[src/rtl/int_seq_pkg.sv]
// Shared types and constants for the 6502 interrupt sequencer: sequence kinds,
// step numbers, stack-push selectors and vector offsets.
package int_seq_pkg;

    typedef enum logic [1:0] {
        KIND_RES = 2'd0,
        KIND_NMI = 2'd1,
        KIND_IRQ = 2'd2,
        KIND_BRK = 2'd3
    } int_kind_e;

    typedef enum logic {
        ST_IDLE = 1'b0,
        ST_SEQ  = 1'b1
    } seq_state_e;

    localparam logic [2:0] STEP_DUMMY = 3'd0;
    localparam logic [2:0] STEP_PCH   = 3'd1;
    localparam logic [2:0] STEP_PCL   = 3'd2;
    localparam logic [2:0] STEP_P     = 3'd3;
    localparam logic [2:0] STEP_VECL  = 3'd4;
    localparam logic [2:0] STEP_VECH  = 3'd5;
    localparam logic [2:0] STEP_LAST  = 3'd6;

    localparam logic [1:0] SEL_PCH = 2'b00;
    localparam logic [1:0] SEL_PCL = 2'b01;
    localparam logic [1:0] SEL_P   = 2'b10;

    localparam logic [15:0] VOFS_NMI = 16'd0;
    localparam logic [15:0] VOFS_RES = 16'd2;
    localparam logic [15:0] VOFS_IRQ = 16'd4;

    // BRK shares the IRQ vector.
    function automatic logic [15:0] vec_offset(input int_kind_e kind);
        logic [15:0] ofs;
        case (kind)
            KIND_NMI: ofs = VOFS_NMI;
            KIND_RES: ofs = VOFS_RES;
            default:  ofs = VOFS_IRQ;
        endcase
        return ofs;
    endfunction

endpackage

[src/rtl/interrupt_sequencer_if.sv]
// Interrupt pins, boundary/stall strobes and sequence control outputs of the
// interrupt sequencer; slave = sequencer side, master = CPU core side.
interface interrupt_sequencer_if;
    logic        n_NMI;
    logic        n_IRQ;
    logic        n_ready;
    logic        T_END;
    logic        BRK_OP;
    logic        I_FLAG;

    logic        INT_ACTIVE;
    logic [2:0]  SEQ_STEP;
    logic        PUSH_EN;
    logic [1:0]  PUSH_SEL;
    logic        B_OUT;
    logic        SET_I;
    logic        VEC_RD;
    logic [15:0] VEC_ADDR;
    logic        NMI_PENDING;

    modport slave (
        input  n_NMI, n_IRQ, n_ready, T_END, BRK_OP, I_FLAG,
        output INT_ACTIVE, SEQ_STEP, PUSH_EN, PUSH_SEL, B_OUT,
               SET_I, VEC_RD, VEC_ADDR, NMI_PENDING
    );

    modport master (
        output n_NMI, n_IRQ, n_ready, T_END, BRK_OP, I_FLAG,
        input  INT_ACTIVE, SEQ_STEP, PUSH_EN, PUSH_SEL, B_OUT,
               SET_I, VEC_RD, VEC_ADDR, NMI_PENDING
    );
endinterface

[src/rtl/int_sync_edge.sv]
// Multi-flop synchroniser for an active-low async pin with a registered
// falling-edge detector; flops reset to 1 (pin inactive).
module int_sync_edge #(
    parameter int SYNC_STAGES = 2
) (
    input  logic clk,
    input  logic rst_n,
    input  logic async_in,
    output logic sync_out,
    output logic fall
);
    // Fewer than two stages would not be a real synchroniser.
    localparam int STAGES = (SYNC_STAGES < 2) ? 2 : SYNC_STAGES;

    logic [STAGES-1:0] chain_reg;
    logic [STAGES-1:0] chain_next;
    logic              prev_reg;

    genvar gi;
    generate
        for (gi = 0; gi < STAGES; gi++) begin : g_stage
            if (gi == 0) begin : g_first
                assign chain_next[gi] = async_in;
            end else begin : g_rest
                assign chain_next[gi] = chain_reg[gi-1];
            end
        end
    endgenerate

    always_ff @(posedge clk or negedge rst_n) begin
        if (!rst_n) begin
            chain_reg <= '1;
            prev_reg  <= 1'b1;
        end else begin
            chain_reg <= chain_next;
            prev_reg  <= chain_reg[STAGES-1];
        end
    end

    assign sync_out = chain_reg[STAGES-1];
    assign fall     = prev_reg & ~chain_reg[STAGES-1];

endmodule

[src/rtl/interrupt_sequencer.sv]
// 6502 interrupt/reset/BRK sequencer: arbitrates RES > NMI > IRQ > BRK at
// instruction boundaries and walks the 7-step push/vector sequence.
// Optional build macro INT_NMI_HIJACK_EN lets a pending NMI take over an
// IRQ/BRK sequence at the step-3 to step-4 transition.
module interrupt_sequencer
    import int_seq_pkg::*;
#(
    parameter int          SYNC_STAGES = 2,
    parameter logic [15:0] VEC_BASE    = 16'hFFFA
) (
    input  logic                  PHI0,
    input  logic                  n_RES,
    interrupt_sequencer_if.slave  bus
);

    logic nmi_sync_unused;
    logic nmi_fall;
    logic irq_sync;
    logic irq_fall_unused;

    int_sync_edge #(.SYNC_STAGES(SYNC_STAGES)) u_nmi_sync (
        .clk      (PHI0),
        .rst_n    (n_RES),
        .async_in (bus.n_NMI),
        .sync_out (nmi_sync_unused),
        .fall     (nmi_fall)
    );

    int_sync_edge #(.SYNC_STAGES(SYNC_STAGES)) u_irq_sync (
        .clk      (PHI0),
        .rst_n    (n_RES),
        .async_in (bus.n_IRQ),
        .sync_out (irq_sync),
        .fall     (irq_fall_unused)
    );

    seq_state_e state_reg, state_next;
    logic [2:0] step_reg, step_next;
    int_kind_e  kind_reg, kind_next;
    logic       nmi_pend_reg, nmi_pend_next;
    logic       res_pend_reg, res_pend_next;

    logic        int_active;
    logic        push_en;
    logic [1:0]  push_sel;
    logic        b_out;
    logic        set_i;
    logic        vec_rd;
    logic [15:0] vec_addr;
    logic [15:0] vec_lo;
    logic        advance;

    assign advance = ~bus.n_ready;
    assign vec_lo  = VEC_BASE + vec_offset(kind_reg);

    always_ff @(posedge PHI0 or negedge n_RES) begin
        if (!n_RES) begin
            state_reg    <= ST_IDLE;
            step_reg     <= STEP_DUMMY;
            kind_reg     <= KIND_RES;
            nmi_pend_reg <= 1'b0;
            res_pend_reg <= 1'b1;
        end else begin
            state_reg    <= state_next;
            step_reg     <= step_next;
            kind_reg     <= kind_next;
            nmi_pend_reg <= nmi_pend_next;
            res_pend_reg <= res_pend_next;
        end
    end

    always_comb begin
        state_next    = state_reg;
        step_next     = step_reg;
        kind_next     = kind_reg;
        nmi_pend_next = nmi_pend_reg;
        res_pend_next = res_pend_reg;

        int_active = 1'b0;
        push_en    = 1'b0;
        push_sel   = SEL_PCH;
        b_out      = 1'b0;
        set_i      = 1'b0;
        vec_rd     = 1'b0;
        vec_addr   = 16'h0000;

        case (state_reg)
            ST_IDLE: begin
                // A pending reset starts without waiting for an instruction boundary.
                if (advance && (res_pend_reg || bus.T_END)) begin
                    if (res_pend_reg) begin
                        state_next = ST_SEQ;
                        step_next  = STEP_DUMMY;
                        kind_next  = KIND_RES;
                    end else if (nmi_pend_reg) begin
                        state_next = ST_SEQ;
                        step_next  = STEP_DUMMY;
                        kind_next  = KIND_NMI;
                    end else if (!irq_sync && !bus.I_FLAG) begin
                        state_next = ST_SEQ;
                        step_next  = STEP_DUMMY;
                        kind_next  = KIND_IRQ;
                    end else if (bus.BRK_OP) begin
                        state_next = ST_SEQ;
                        step_next  = STEP_DUMMY;
                        kind_next  = KIND_BRK;
                    end
                end
            end

            ST_SEQ: begin
                int_active = 1'b1;
                case (step_reg)
                    STEP_PCH: begin
                        push_en  = (kind_reg != KIND_RES);
                        push_sel = SEL_PCH;
                    end
                    STEP_PCL: begin
                        push_en  = (kind_reg != KIND_RES);
                        push_sel = SEL_PCL;
                    end
                    STEP_P: begin
                        push_en  = (kind_reg != KIND_RES);
                        push_sel = SEL_P;
                        b_out    = (kind_reg == KIND_BRK);
                    end
                    STEP_VECL: begin
                        vec_rd   = 1'b1;
                        vec_addr = vec_lo;
                        set_i    = 1'b1;
                    end
                    STEP_VECH: begin
                        vec_rd   = 1'b1;
                        vec_addr = vec_lo + 16'd1;
                    end
                    default: ;
                endcase

                if (advance) begin
                    if (step_reg == STEP_LAST) begin
                        state_next = ST_IDLE;
                        step_next  = STEP_DUMMY;
                        if (kind_reg == KIND_RES) begin
                            res_pend_next = 1'b0;
                        end
                    end else begin
                        step_next = step_reg + 3'd1;
                    end
`ifdef INT_NMI_HIJACK_EN
                    // The P byte already went out with the original B value;
                    // only the vector fetch switches to NMI.
                    if (step_reg == STEP_P && nmi_pend_reg &&
                        (kind_reg == KIND_IRQ || kind_reg == KIND_BRK)) begin
                        kind_next = KIND_NMI;
                    end
`endif
                    if (step_reg == STEP_VECH && kind_reg == KIND_NMI) begin
                        nmi_pend_next = 1'b0;
                    end
                end
            end

            default: begin
                state_next = ST_IDLE;
                step_next  = STEP_DUMMY;
            end
        endcase

        // A fresh edge wins over a same-cycle clear so it is never lost.
        if (nmi_fall) begin
            nmi_pend_next = 1'b1;
        end
    end

    assign bus.INT_ACTIVE  = int_active;
    assign bus.SEQ_STEP    = (state_reg == ST_SEQ) ? step_reg : 3'd0;
    assign bus.PUSH_EN     = push_en;
    assign bus.PUSH_SEL    = push_sel;
    assign bus.B_OUT       = b_out;
    assign bus.SET_I       = set_i;
    assign bus.VEC_RD      = vec_rd;
    assign bus.VEC_ADDR    = vec_addr;
    assign bus.NMI_PENDING = nmi_pend_reg;

endmodule
[src/flat_wrapper.sv]
// flat-port wrapper written by rule: the top's interface ports become plain ports
module interrupt_sequencer_flat import int_seq_pkg::*;
#(
    parameter int          SYNC_STAGES = 2,
    parameter logic [15:0] VEC_BASE    = 16'hFFFA
)
  (PHI0, n_RES, bus_n_NMI, bus_n_IRQ, bus_n_ready, bus_T_END, bus_BRK_OP, bus_I_FLAG, bus_INT_ACTIVE, bus_SEQ_STEP, bus_PUSH_EN, bus_PUSH_SEL, bus_B_OUT, bus_SET_I, bus_VEC_RD, bus_VEC_ADDR, bus_NMI_PENDING);
  interrupt_sequencer_if bus_i ();
  input  logic PHI0;
  input  logic n_RES;
  input wire logic [$bits(bus_i.n_NMI)-1:0] bus_n_NMI;
  input wire logic [$bits(bus_i.n_IRQ)-1:0] bus_n_IRQ;
  input wire logic [$bits(bus_i.n_ready)-1:0] bus_n_ready;
  input wire logic [$bits(bus_i.T_END)-1:0] bus_T_END;
  input wire logic [$bits(bus_i.BRK_OP)-1:0] bus_BRK_OP;
  input wire logic [$bits(bus_i.I_FLAG)-1:0] bus_I_FLAG;
  output wire logic [$bits(bus_i.INT_ACTIVE)-1:0] bus_INT_ACTIVE;
  output wire logic [$bits(bus_i.SEQ_STEP)-1:0] bus_SEQ_STEP;
  output wire logic [$bits(bus_i.PUSH_EN)-1:0] bus_PUSH_EN;
  output wire logic [$bits(bus_i.PUSH_SEL)-1:0] bus_PUSH_SEL;
  output wire logic [$bits(bus_i.B_OUT)-1:0] bus_B_OUT;
  output wire logic [$bits(bus_i.SET_I)-1:0] bus_SET_I;
  output wire logic [$bits(bus_i.VEC_RD)-1:0] bus_VEC_RD;
  output wire logic [$bits(bus_i.VEC_ADDR)-1:0] bus_VEC_ADDR;
  output wire logic [$bits(bus_i.NMI_PENDING)-1:0] bus_NMI_PENDING;
  assign bus_i.n_NMI = bus_n_NMI;
  assign bus_i.n_IRQ = bus_n_IRQ;
  assign bus_i.n_ready = bus_n_ready;
  assign bus_i.T_END = bus_T_END;
  assign bus_i.BRK_OP = bus_BRK_OP;
  assign bus_i.I_FLAG = bus_I_FLAG;
  assign bus_INT_ACTIVE = bus_i.INT_ACTIVE;
  assign bus_SEQ_STEP = bus_i.SEQ_STEP;
  assign bus_PUSH_EN = bus_i.PUSH_EN;
  assign bus_PUSH_SEL = bus_i.PUSH_SEL;
  assign bus_B_OUT = bus_i.B_OUT;
  assign bus_SET_I = bus_i.SET_I;
  assign bus_VEC_RD = bus_i.VEC_RD;
  assign bus_VEC_ADDR = bus_i.VEC_ADDR;
  assign bus_NMI_PENDING = bus_i.NMI_PENDING;
  interrupt_sequencer #(.SYNC_STAGES(SYNC_STAGES), .VEC_BASE(VEC_BASE)) u_core (.PHI0(PHI0), .n_RES(n_RES), .bus(bus_i));
endmodule
[config.mk]
export PLATFORM = asap7
export DESIGN_NAME = interrupt_sequencer_flat
export DESIGN_NICKNAME = d
export VERILOG_FILES = /design/src/rtl/int_seq_pkg.sv /design/src/rtl/interrupt_sequencer_if.sv /design/src/rtl/int_sync_edge.sv /design/src/rtl/interrupt_sequencer.sv /design/src/flat_wrapper.sv
export SDC_FILE = /design/constraint.sdc
export NUM_CORES = 1
export LEC_CHECK = 0
export ABC_AREA = 1
export BUFFER_PORTS_ARGS = -buffer_cell BUFx2_ASAP7_75t_R
export CAP_MARGIN = 20
export CORE_MARGIN = 2
export CORE_UTILIZATION = 50
export CORNER = WC
export DETAILED_ROUTE_END_ITERATION = 10
export PLACE_DENSITY_LB_ADDON = 0.2
export SLEW_MARGIN = 20
export SYNTH_ARGS = -nofsm -noshare
export SYNTH_HDL_FRONTEND = slang
export SYNTH_SLANG_ARGS = --single-unit
[constraint.sdc]
# times in ps, capacitances in fF
create_clock -name PHI0 -period 390 [get_ports PHI0]
set_input_delay 0 -clock PHI0 [delete_from_list [all_inputs] [get_ports PHI0]]
set_output_delay 0 -clock PHI0 [all_outputs]
set_load 2 [all_outputs]
==> results.ini, run 1 <==
[clock_tree]
numCtsBuffers = 3
cts.sinks = 13
clk_path_buf_depth = 2
clock_latency_ps = 62
cts.htree.levels = 1
cts-root-buf = BUFx2
cts_tree = built
clk_pin_slew_ps = 39

[yosys]
synth_cells = 100
synth.distinct_cells = 23
syn-cell-area_um2 = 13.0
avgSynthCellArea_um2 = 0.130
ys_warn_count = 1
ys_seq_elements = 13
ys_seq_area_frac = 0.378

[floorplanning]
dieWidth_um = 9.11
core_area_um2 = 24.4
die_y_um = 9.11
initial_core_util = 0.535
io_pins = 35
die-area_um2 = 83.0
row_count = 18

[cells_and_area]
final_cell_mix = 51 x BUFx2, 15 x INVx1, 13 x OAI21x1, 13 x DFFASRHQNx1, 13 x TIEHIx1
multi_input_area_um2 = 5.73
instances_no_fill = 185
largest_register_ffs = 3
stdcell_area_um2 = 17.2
areaGrowthSynthToFinish_pct = 32.0
diodes = 0
nets = 158
layout_commonest_cell = BUFx2
n_fill_cell = 141
regArea_um2 = 4.93
drive_gt1_frac = 0.450

[placed_design]
placed_cell_area_um2 = 15.8
gp_congestion = 0.482
placedCellCount = 168
port_buffers = 34
hpwl_um = 228
preCtsSetupSlack_ps = 46.9

[power]
ir_drop_mv = 6.20
p_leak_nw = 181
powerDensity_mw_per_mm2 = 10100
power.share.combinational = 0.590
internal_power_w = 0.0000910
clock_power_share = 0.144
seqPwrFrac = 0.266
switching_share = 0.478
switchingPower_w = 0.0000835

[hold_path]
hp-class = primary input to asynchronous set/reset pin

[global_routing]
grt_pass1_wl_um = 410
grt_max_degree = 17
track_usage = 0.0395
grt-ovfl-total = 0
grt_pass1_vias = 846

[routing]
drtIter0Drc = 17
via_count = 935
viasPerCell = 5.05
finalWirelength_um = 264
remaining_drc_errors = 0
drt-pass1-iter-count = 3
post_drt_wl_per_cell_um = 1.43
ant_nets = 0

[timing]
hold_slack_ps = 7.56
grt_setup_unrepaired = false
worstMarginPinSlew_ps = 117
max_freq_mhz = 2670
finalHoldViolations = 0
setup_viol = 0
min_period_ps = 374
slew_violations = 0
slew_headroom = 0.634
fin_skew_ps = 4.56
fin_crit_sh = 0.959
fin_setup_tns_ps = 0
setup_ws_ps = 16.1

[worst_setup_path]
critPathLaunchType = register
cp_max_fo = 4
path_class = register to output port
required_ps = 390
critical-path-max-stage-delay_ps = 124
worstPathArrival_ps = 374
critPathCaptureType = output port
crit_path_cell_trace = BUFx3, NOR2x2, NAND2x1, INVx2, AND3x1, BUFx2
slowest_stage = DFFASRHQNx1

[run]
max_cap_viol_count = 0

[run_status]
status = finished, final reports clean

worst paths after layout:
check / to / cells past startpoint / start / slack [ps]
max: bus_B_OUT / 6 / u_core.state_reg$_DFF_PN0_ / 16
min: u_core.kind_reg[1]$_DFFE_PN0P_ / 4 / n_RES / 8
max reg2reg: u_core.kind_reg[1]$_DFFE_PN0P_ / 5 / u_core.res_pend_reg$_DFFE_PN1P_ / 53
min reg2reg: u_core.u_nmi_sync.chain_reg[1]$_DFF_PN1_ / 1 / u_core.u_nmi_sync.chain_reg[0]$_DFF_PN1_ / 67
max in group asynchronous: u_core.u_irq_sync.chain_reg[1]$_DFF_PN1_ / 4 / n_RES / 317
min in group PHI0: u_core.kind_reg[0]$_DFFE_PN0P_ / 4 / bus_I_FLAG / 9
Yosys cell counts (all sizes together):
library cell | number | share of area
OR3 | 1 | 0.0067
AND3 | 1 | 0.0067
AND2 | 1 | 0.0067
OA21 | 1 | 0.0078
AOI21 | 4 | 0.036
INV | 19 | 0.072
TIEHI | 1 | 0.0034
NAND3 | 3 | 0.037
DFFASRHQN | 13 | 0.38
BUF | 16 | 0.11
NOR2 | 9 | 0.069
OR2 | 2 | 0.013
AOI211 | 2 | 0.027
AND4 | 1 | 0.0078
NAND2 | 13 | 0.11
OAI21 | 13 | 0.12
power by group through the flow:
stage               registers, W   logic, W  clock network [W]
global route           0.0000472   0.000109          0.0000267
finish                 0.0000465   0.000103          0.0000251
detailed placement     0.0000476   0.000102                  0
global placement       0.0000476   0.000101                  0
CTS                    0.0000465   0.000105          0.0000254
floorplan              0.0000425  0.0000898                  0
metal layers:
metal  global-route usage  vias up  wire (um)
M1                      -      377          -
M2                 0.0923      490        105
M3                 0.0682       55        108
M4                 0.0182       13         35
M5                 0.0154        0         15
M6                      0        0          0
M7                      0        -          0
critical path, delay by kind of cell (launching register included):
kind / cells / cell delay (ps)
DFF: 1 / 124
buffers and inverters: 3 / 101
and+or+nand+nor: 3 / 85
per-stage QoR:
stage	util	total power [W]
after floorplan	-	0.000132
after global placement	0.649	0.000149
after detailed placement	0.649	0.000150
after CTS	0.703	0.000176
after global routing	0.705	0.000183
final	0.705	0.000175
area by class of cell:
class / count / area share
clock buffer: 4 / 0.0246
inverter: 19 / 0.0542
multi-input combinational: 51 / 0.333
sequential: 13 / 0.286
tap: 36 / 0.0610
tie: 13 / 0.0330
timing repair buffer: 49 / 0.208
cells by family (layout without fill, tap and decap cells):
logic type	count (synthesis)	count (layout)	synth area share
flops	13	13	0.378
compound gates	20	20	0.187
simple gates	31	31	0.253
other cells	1	13	0.00335
buf+inv	35	72	0.180
repair_timing:
| item | in CTS | in global routing |
|---|---|---|
| resized for setup | 0 | 0 |
| hold endpoints to repair | 16 | 0 |
| setup endpoints to repair | 1 | 1 |
| setup buffers | 2 | 1 |
| hold buffers | 10 | 0 |
No activity file was read; power rests on OpenSTA's default activity.
==> inputs of run 2 (changes only) <==
--- a/config.mk
+++ b/config.mk
@@ -9,8 +9,9 @@
 export BUFFER_PORTS_ARGS = -buffer_cell BUFx2_ASAP7_75t_R
 export CAP_MARGIN = 20
 export CORE_MARGIN = 2
-export CORE_UTILIZATION = 50
+export CORE_UTILIZATION = 52
 export CORNER = WC
+export CTS_BUF_LIST = BUFx2_ASAP7_75t_R
 export DETAILED_ROUTE_END_ITERATION = 10
 export PLACE_DENSITY_LB_ADDON = 0.2
 export SLEW_MARGIN = 20
==> run 2 against run 1 <==
Setup slack improved by 2.9 ps. Die area fell by 2.2%. Critical path type unchanged. Largest power group unchanged. Cell area is 1.9% lower. Wire length up 0.76%. Sequential power is 3% higher. Cell count decreased by 2.2%.
==> results.ini, run 2 (synthesis results as in run 1) <==
[floorplanning]
die-area_um2 = 81.2
row_count = 17
core_area_um2 = 22.6
initial_core_util = 0.579
dieWidth_um = 9.01
io_pins = 35
die_y_um = 9.01

[global_routing]
grt_pass1_vias = 948
grt_max_degree = 17
grt-ovfl-total = 0
grt_pass1_wl_um = 436
track_usage = 0.0420

[cells_and_area]
diodes = 0
final_cell_mix = 50 x BUFx2, 15 x INVx1, 13 x OAI21x1, 13 x DFFASRHQNx1, 13 x TIEHIx1
instances_no_fill = 181
drive_gt1_frac = 0.442
layout_commonest_cell = BUFx2
n_fill_cell = 137
nets = 156
largest_register_ffs = 3
areaGrowthSynthToFinish_pct = 29.4

[routing]
ant_nets = 0
finalWirelength_um = 266
drtIter0Drc = 7
wl_m3_um = 118
viasPerCell = 5.23
wl_m2_um = 100
via_count = 947
post_drt_wl_per_cell_um = 1.47
drt-pass1-iter-count = 2
remaining_drc_errors = 0
m4_length_um = 38

[clock_tree]
cts-root-buf = BUFx2
cts.sinks = 13
cts.htree.levels = 1
clk_path_buf_depth = 2
numCtsBuffers = 3
cts_tree = built
cts_resized = 0
clk_pin_slew_ps = 35
clock_latency_ps = 62

[worst_setup_path]
worstPathArrival_ps = 371
required_ps = 390
reg2reg_depth = 5
critPathCaptureType = output port
critPathLaunchType = register
r2r_end = u_core.kind_reg[0]$_DFFE_PN0P_
cp_max_fo = 4
reg2reg_slack_ps = 55
path_class = register to output port
r2r_start = u_core.res_pend_reg$_DFFE_PN1P_

[placed_design]
gp_congestion = 0.496
hpwl_um = 234
placedCellCount = 165
port_buffers = 34

[hold_path]
worstHoldEndpoint = u_core.state_reg$_DFF_PN0_
hp-start = bus_n_ready
hold_path_depth = 4
hp-class = primary input to register

[run_status]
status = finished, final reports clean

[run]
max_cap_viol_count = 0

[timing]
slew_headroom = 0.641
setup_viol = 0
fin_skew_ps = 5.09
slew_violations = 0
fin_crit_sh = 0.951
worstMarginPinSlew_ps = 115
max_freq_mhz = 2700
finalHoldViolations = 0
min_period_ps = 371
fin_setup_tns_ps = 0
grt_setup_unrepaired = false

[power]
powerDensity_mw_per_mm2 = 9870
p_leak_nw = 176
ir_drop_mv = 5.16

[run 2: final cells by class]
cell class                      instances  area, um2  share of cell area
Multi-Input combinational cell         51       5.73               0.339
Tie cell                               13      0.569              0.0337
Inverter                               19      0.933              0.0553
Tap cell                               34      0.991              0.0587
Timing Repair Buffer                   47       3.44               0.204
Clock buffer                            4      0.292              0.0173
Sequential cell                        13       4.93               0.292
[run 2: what timing repair did]
action	4_1_cts	5_1_grt
endpoints found under the setup margin	2	0
setup buffers	3	0
endpoints found under the hold margin	15	0
hold buffers	9	0
[run 2: per-layer routing]
layer / vias up / GRT usage / part of all wire
M6: 0 / 0 / 0
M5: 0 / 0.0151 / 0.034
M4: 13 / 0.0195 / 0.14
M2: 507 / 0.0896 / 0.38
M3: 54 / 0.0813 / 0.44
M7: - / 0 / 0
M1: 373 / - / -
[run 2: power breakdown]
| part | internal, W | switching, W |
|---|---|---|
| registers | 0.0000360 | 0.0000121 |
| clock network | 0.00000808 | 0.00000987 |
| logic | 0.0000396 | 0.0000609 |
[run 2: how the worst max path moves through the flow]
stage / endpoint / cells past startpoint / slack (ps) / start
floorplan: u_core.bus.NMI_PENDING$_DFFE_PN0P_ / 7 / 74 / u_core.state_reg$_DFF_PN0_
global placement: u_core.bus.NMI_PENDING$_DFFE_PN0P_ / 6 / 47 / u_core.state_reg$_DFF_PN0_
detailed placement: u_core.bus.NMI_PENDING$_DFFE_PN0P_ / 6 / 39 / u_core.state_reg$_DFF_PN0_
CTS: bus_B_OUT / 6 / 15 / u_core.step_reg[2]$_DFFE_PN0P_
global route: bus_B_OUT / 6 / 4 / u_core.step_reg[2]$_DFFE_PN0P_
finish: bus_B_OUT / 6 / 19 / u_core.step_reg[2]$_DFFE_PN0P_
[run 2: per-stage QoR]
stage / hold slack [ps] / power [W] / utilization / cell area [um2] / worst slack (ps)
after floorplan: -42.8 / 0.000132 / - / 13.6 / 74.3
after global placement: 7.02 / 0.000147 / 0.696 / 15.7 / 47.2
after detailed placement: 6.95 / 0.000149 / 0.696 / 15.7 / 39.0
after CTS: 1.19 / 0.000169 / 0.749 / 16.9 / 14.8
after global routing: 1.89 / 0.000175 / 0.749 / 16.9 / 3.72
final: 2.84 / 0.000167 / 0.749 / 16.9 / 19.0
[run 2: worst max-delay path, cell delays in order (launching register included)]
cell,delay (ps)
DFFASRHQNx1,119
INVx1,54
NOR2x1,29
NAND2x1,34
INVx2,17
AND3x1,24
BUFx2,33
==> inputs of run 3 (changes only) <==
--- a/config.mk
+++ b/config.mk
@@ -5,11 +5,10 @@
 export SDC_FILE = /design/constraint.sdc
 export NUM_CORES = 1
 export LEC_CHECK = 0
-export ABC_AREA = 1
 export BUFFER_PORTS_ARGS = -buffer_cell BUFx2_ASAP7_75t_R
 export CAP_MARGIN = 20
 export CORE_MARGIN = 2
-export CORE_UTILIZATION = 52
+export CORE_UTILIZATION = 51
 export CORNER = WC
 export CTS_BUF_LIST = BUFx2_ASAP7_75t_R
 export DETAILED_ROUTE_END_ITERATION = 10
==> run 3 against run 2 <==
Worst hold slack better by 5.0 ps. Die area decreased by 3.8%. Combinational power up 28%. Sequential share of layout area grew 1.2 points. Cell area is 3.9% lower. Critical path type unchanged. Setup slack better by 1.3 ps. Clock-buffer cell count is 1 lower. Non-clock buffer count up 9. Via count grew 2.9%. Critical path depth stayed put. Critical endpoint unchanged.
==> results.ini, run 3 <==
[yosys]
synth.distinct_cells = 25
synth_cells = 92
synth_top_area_cell = DFFASRHQNx1
synthArstFlopShare = 1.00
ys_seq_elements = 13
yosys-top-cells-area = DFFASRHQNx1 41%, BUFx2 7.9%, INVx1 5.5%, AND3x1 5.1%, NOR2x1 3.7%
synth_comb_area_leader = simple AND/OR/NAND/NOR gates
ys_warn_count = 1
synthAdderAreaFrac = 0
synth_compound_area_frac = 0.181
yosys-top-cells-count = 15 x INVx1, 13 x BUFx2, 13 x DFFASRHQNx1
synth-simple-area-share = 0.205
synth-xor-area-share = 0
ys_seq_area_frac = 0.413
ys.flop_type = DFFASRHQNx1
synth_top_area_frac = 0.413
avgSynthCellArea_um2 = 0.130
synth.most_common_cell = INVx1
syn-cell-area_um2 = 11.9

[timing]
worstMarginPinSlew_ps = 100
fin_setup_tns_ps = 0
slew_violations = 0
slew_headroom = 0.687
grt_setup_unrepaired = false
fin_crit_sh = 0.948
max_freq_mhz = 2700
min_period_ps = 370
fin_skew_ps = 4.83
setup_viol = 0
finalHoldViolations = 0

[floorplanning]
die_y_um = 8.84
row_count = 17
die-area_um2 = 78.1
io_pins = 35
dieWidth_um = 8.84
core_area_um2 = 21.8
initial_core_util = 0.547

[routing]
drt-pass1-iter-count = 3
finalWirelength_um = 281
remaining_drc_errors = 0
ant_nets = 0
drtIter0Drc = 34
viasPerCell = 5.41
via_count = 974
post_drt_wl_per_cell_um = 1.56

[cells_and_area]
largest_register_ffs = 3
final_cell_mix = 58 x BUFx2, 15 x INVx1, 13 x DFFASRHQNx1, 13 x TIEHIx1, 7 x AND3x1
layout_commonest_cell = BUFx2
areaGrowthSynthToFinish_pct = 36.1
drive_gt1_frac = 0.479
diodes = 0
nets = 155
finish.utilization = 0.744
instances_no_fill = 180

[run]
max_cap_viol_count = 0

[placed_design]
gp_congestion = 0.483
port_buffers = 34
placedCellCount = 157
hpwl_um = 218

[worst_setup_path]
r2r_start = u_core.step_reg[0]$_DFFE_PN0P_
critical-path-max-stage-delay_ps = 127
reg2reg_slack_ps = 45
crit_path_cell_trace = BUFx2, NOR2x1, AND3x1, NAND2x1, INVx1, BUFx2
critPathLaunchType = register
cp-startpoint = u_core.step_reg[0]$_DFFE_PN0P_
cpMostUsedCell = BUFx2
slowest_stage = DFFASRHQNx1
path_class = register to output port
required_ps = 390
critPathCaptureType = output port
worstPathArrival_ps = 370
cp_max_fo = 7

[global_routing]
grt_max_degree = 16
grt_pass1_vias = 877
grt_pass1_wl_um = 431
track_usage = 0.0428
grt-ovfl-total = 0

[power]
powerDensity_mw_per_mm2 = 12000
ir_drop_mv = 5.70
p_leak_nw = 169

[clock_tree]
cts-root-buf = BUFx2
clk_path_buf_depth = 2
clock_latency_ps = 62
cts_tree = built
numCtsBuffers = 3
cts.htree.levels = 1
clk_pin_slew_ps = 39
cts.sinks = 13

[hold_path]
hp-class = primary input to asynchronous set/reset pin

[run_status]
status = finished, final reports clean

## run 3: timing repair
| item | in CTS | in global routing |
|---|---|---|
| resized for setup | 0 | 1 |
| setup buffers | 1 | 5 |
| setup endpoints to repair | 1 | 2 |
| endpoints found under the hold margin | 17 | 1 |
| hold buffers | 12 | 1 |
## run 3: path summary, 6_finish.rpt
kind	cells past startpoint	to
min in group PHI0	4	u_core.u_irq_sync.chain_reg[0]$_DFF_PN1_
setup / recovery	6	bus_B_OUT
max in group asynchronous	4	u_core.res_pend_reg$_DFFE_PN1P_
hold / removal	4	u_core.kind_reg[1]$_DFFE_PN0P_
hold reg to reg	1	u_core.u_nmi_sync.chain_reg[1]$_DFF_PN1_
setup reg to reg	4	u_core.bus.NMI_PENDING$_DFFE_PN0P_
## run 3: logic make-up after synthesis
group                  after synthesis
AOI/OAI and AO/OA                   17
other                                1
DFF                                 13
buffers and inverters               34
and+or+nand+nor                     27
## run 3: area by class of cell
| type | count | area, um2 |
|---|---|---|
| Clock inverter | 1 | 0.0583 |
| Fill cell | 126 | 5.58 |
| Clock buffer | 3 | 0.219 |
| Sequential cell | 13 | 4.93 |
| Multi-Input combinational cell | 44 | 4.61 |
| Inverter | 16 | 0.758 |
| Timing Repair Buffer | 56 | 4.10 |
| Tie cell | 13 | 0.569 |
| Tap cell | 34 | 0.991 |
## run 3: stage by stage
stage               total power [W]  hold WS [ps]  area [um2]  setup slack [ps]
global route               0.000205          5.39        16.2              5.45
CTS                        0.000191         0.443        15.8              1.79
detailed placement         0.000171          7.12        14.6              70.9
floorplan                  0.000150         -42.8        12.5              86.2
global placement           0.000169          6.83        14.6              73.8
finish                     0.000195          7.88        16.2              20.3
## run 3: worst max-delay path, delay by kind of cell (launching register included)
family	cells	cell delay [ps]
flops	1	127
buf+inv	3	96
simple gates	3	84
## run 3: per-layer routing
metal,wire [um],track usage
M5,13,0.0196
M4,37,0.0199
M6,0,0
M3,124,0.0767
M7,0,0
M2,105,0.0936
## run 3: power breakdown
part | switching, W | internal (W)
clock | 0.0000104 | 0.00000668
sequential | 0.0000103 | 0.0000386
combinational | 0.0000698 | 0.0000593
total | 0.0000905 | 0.000105
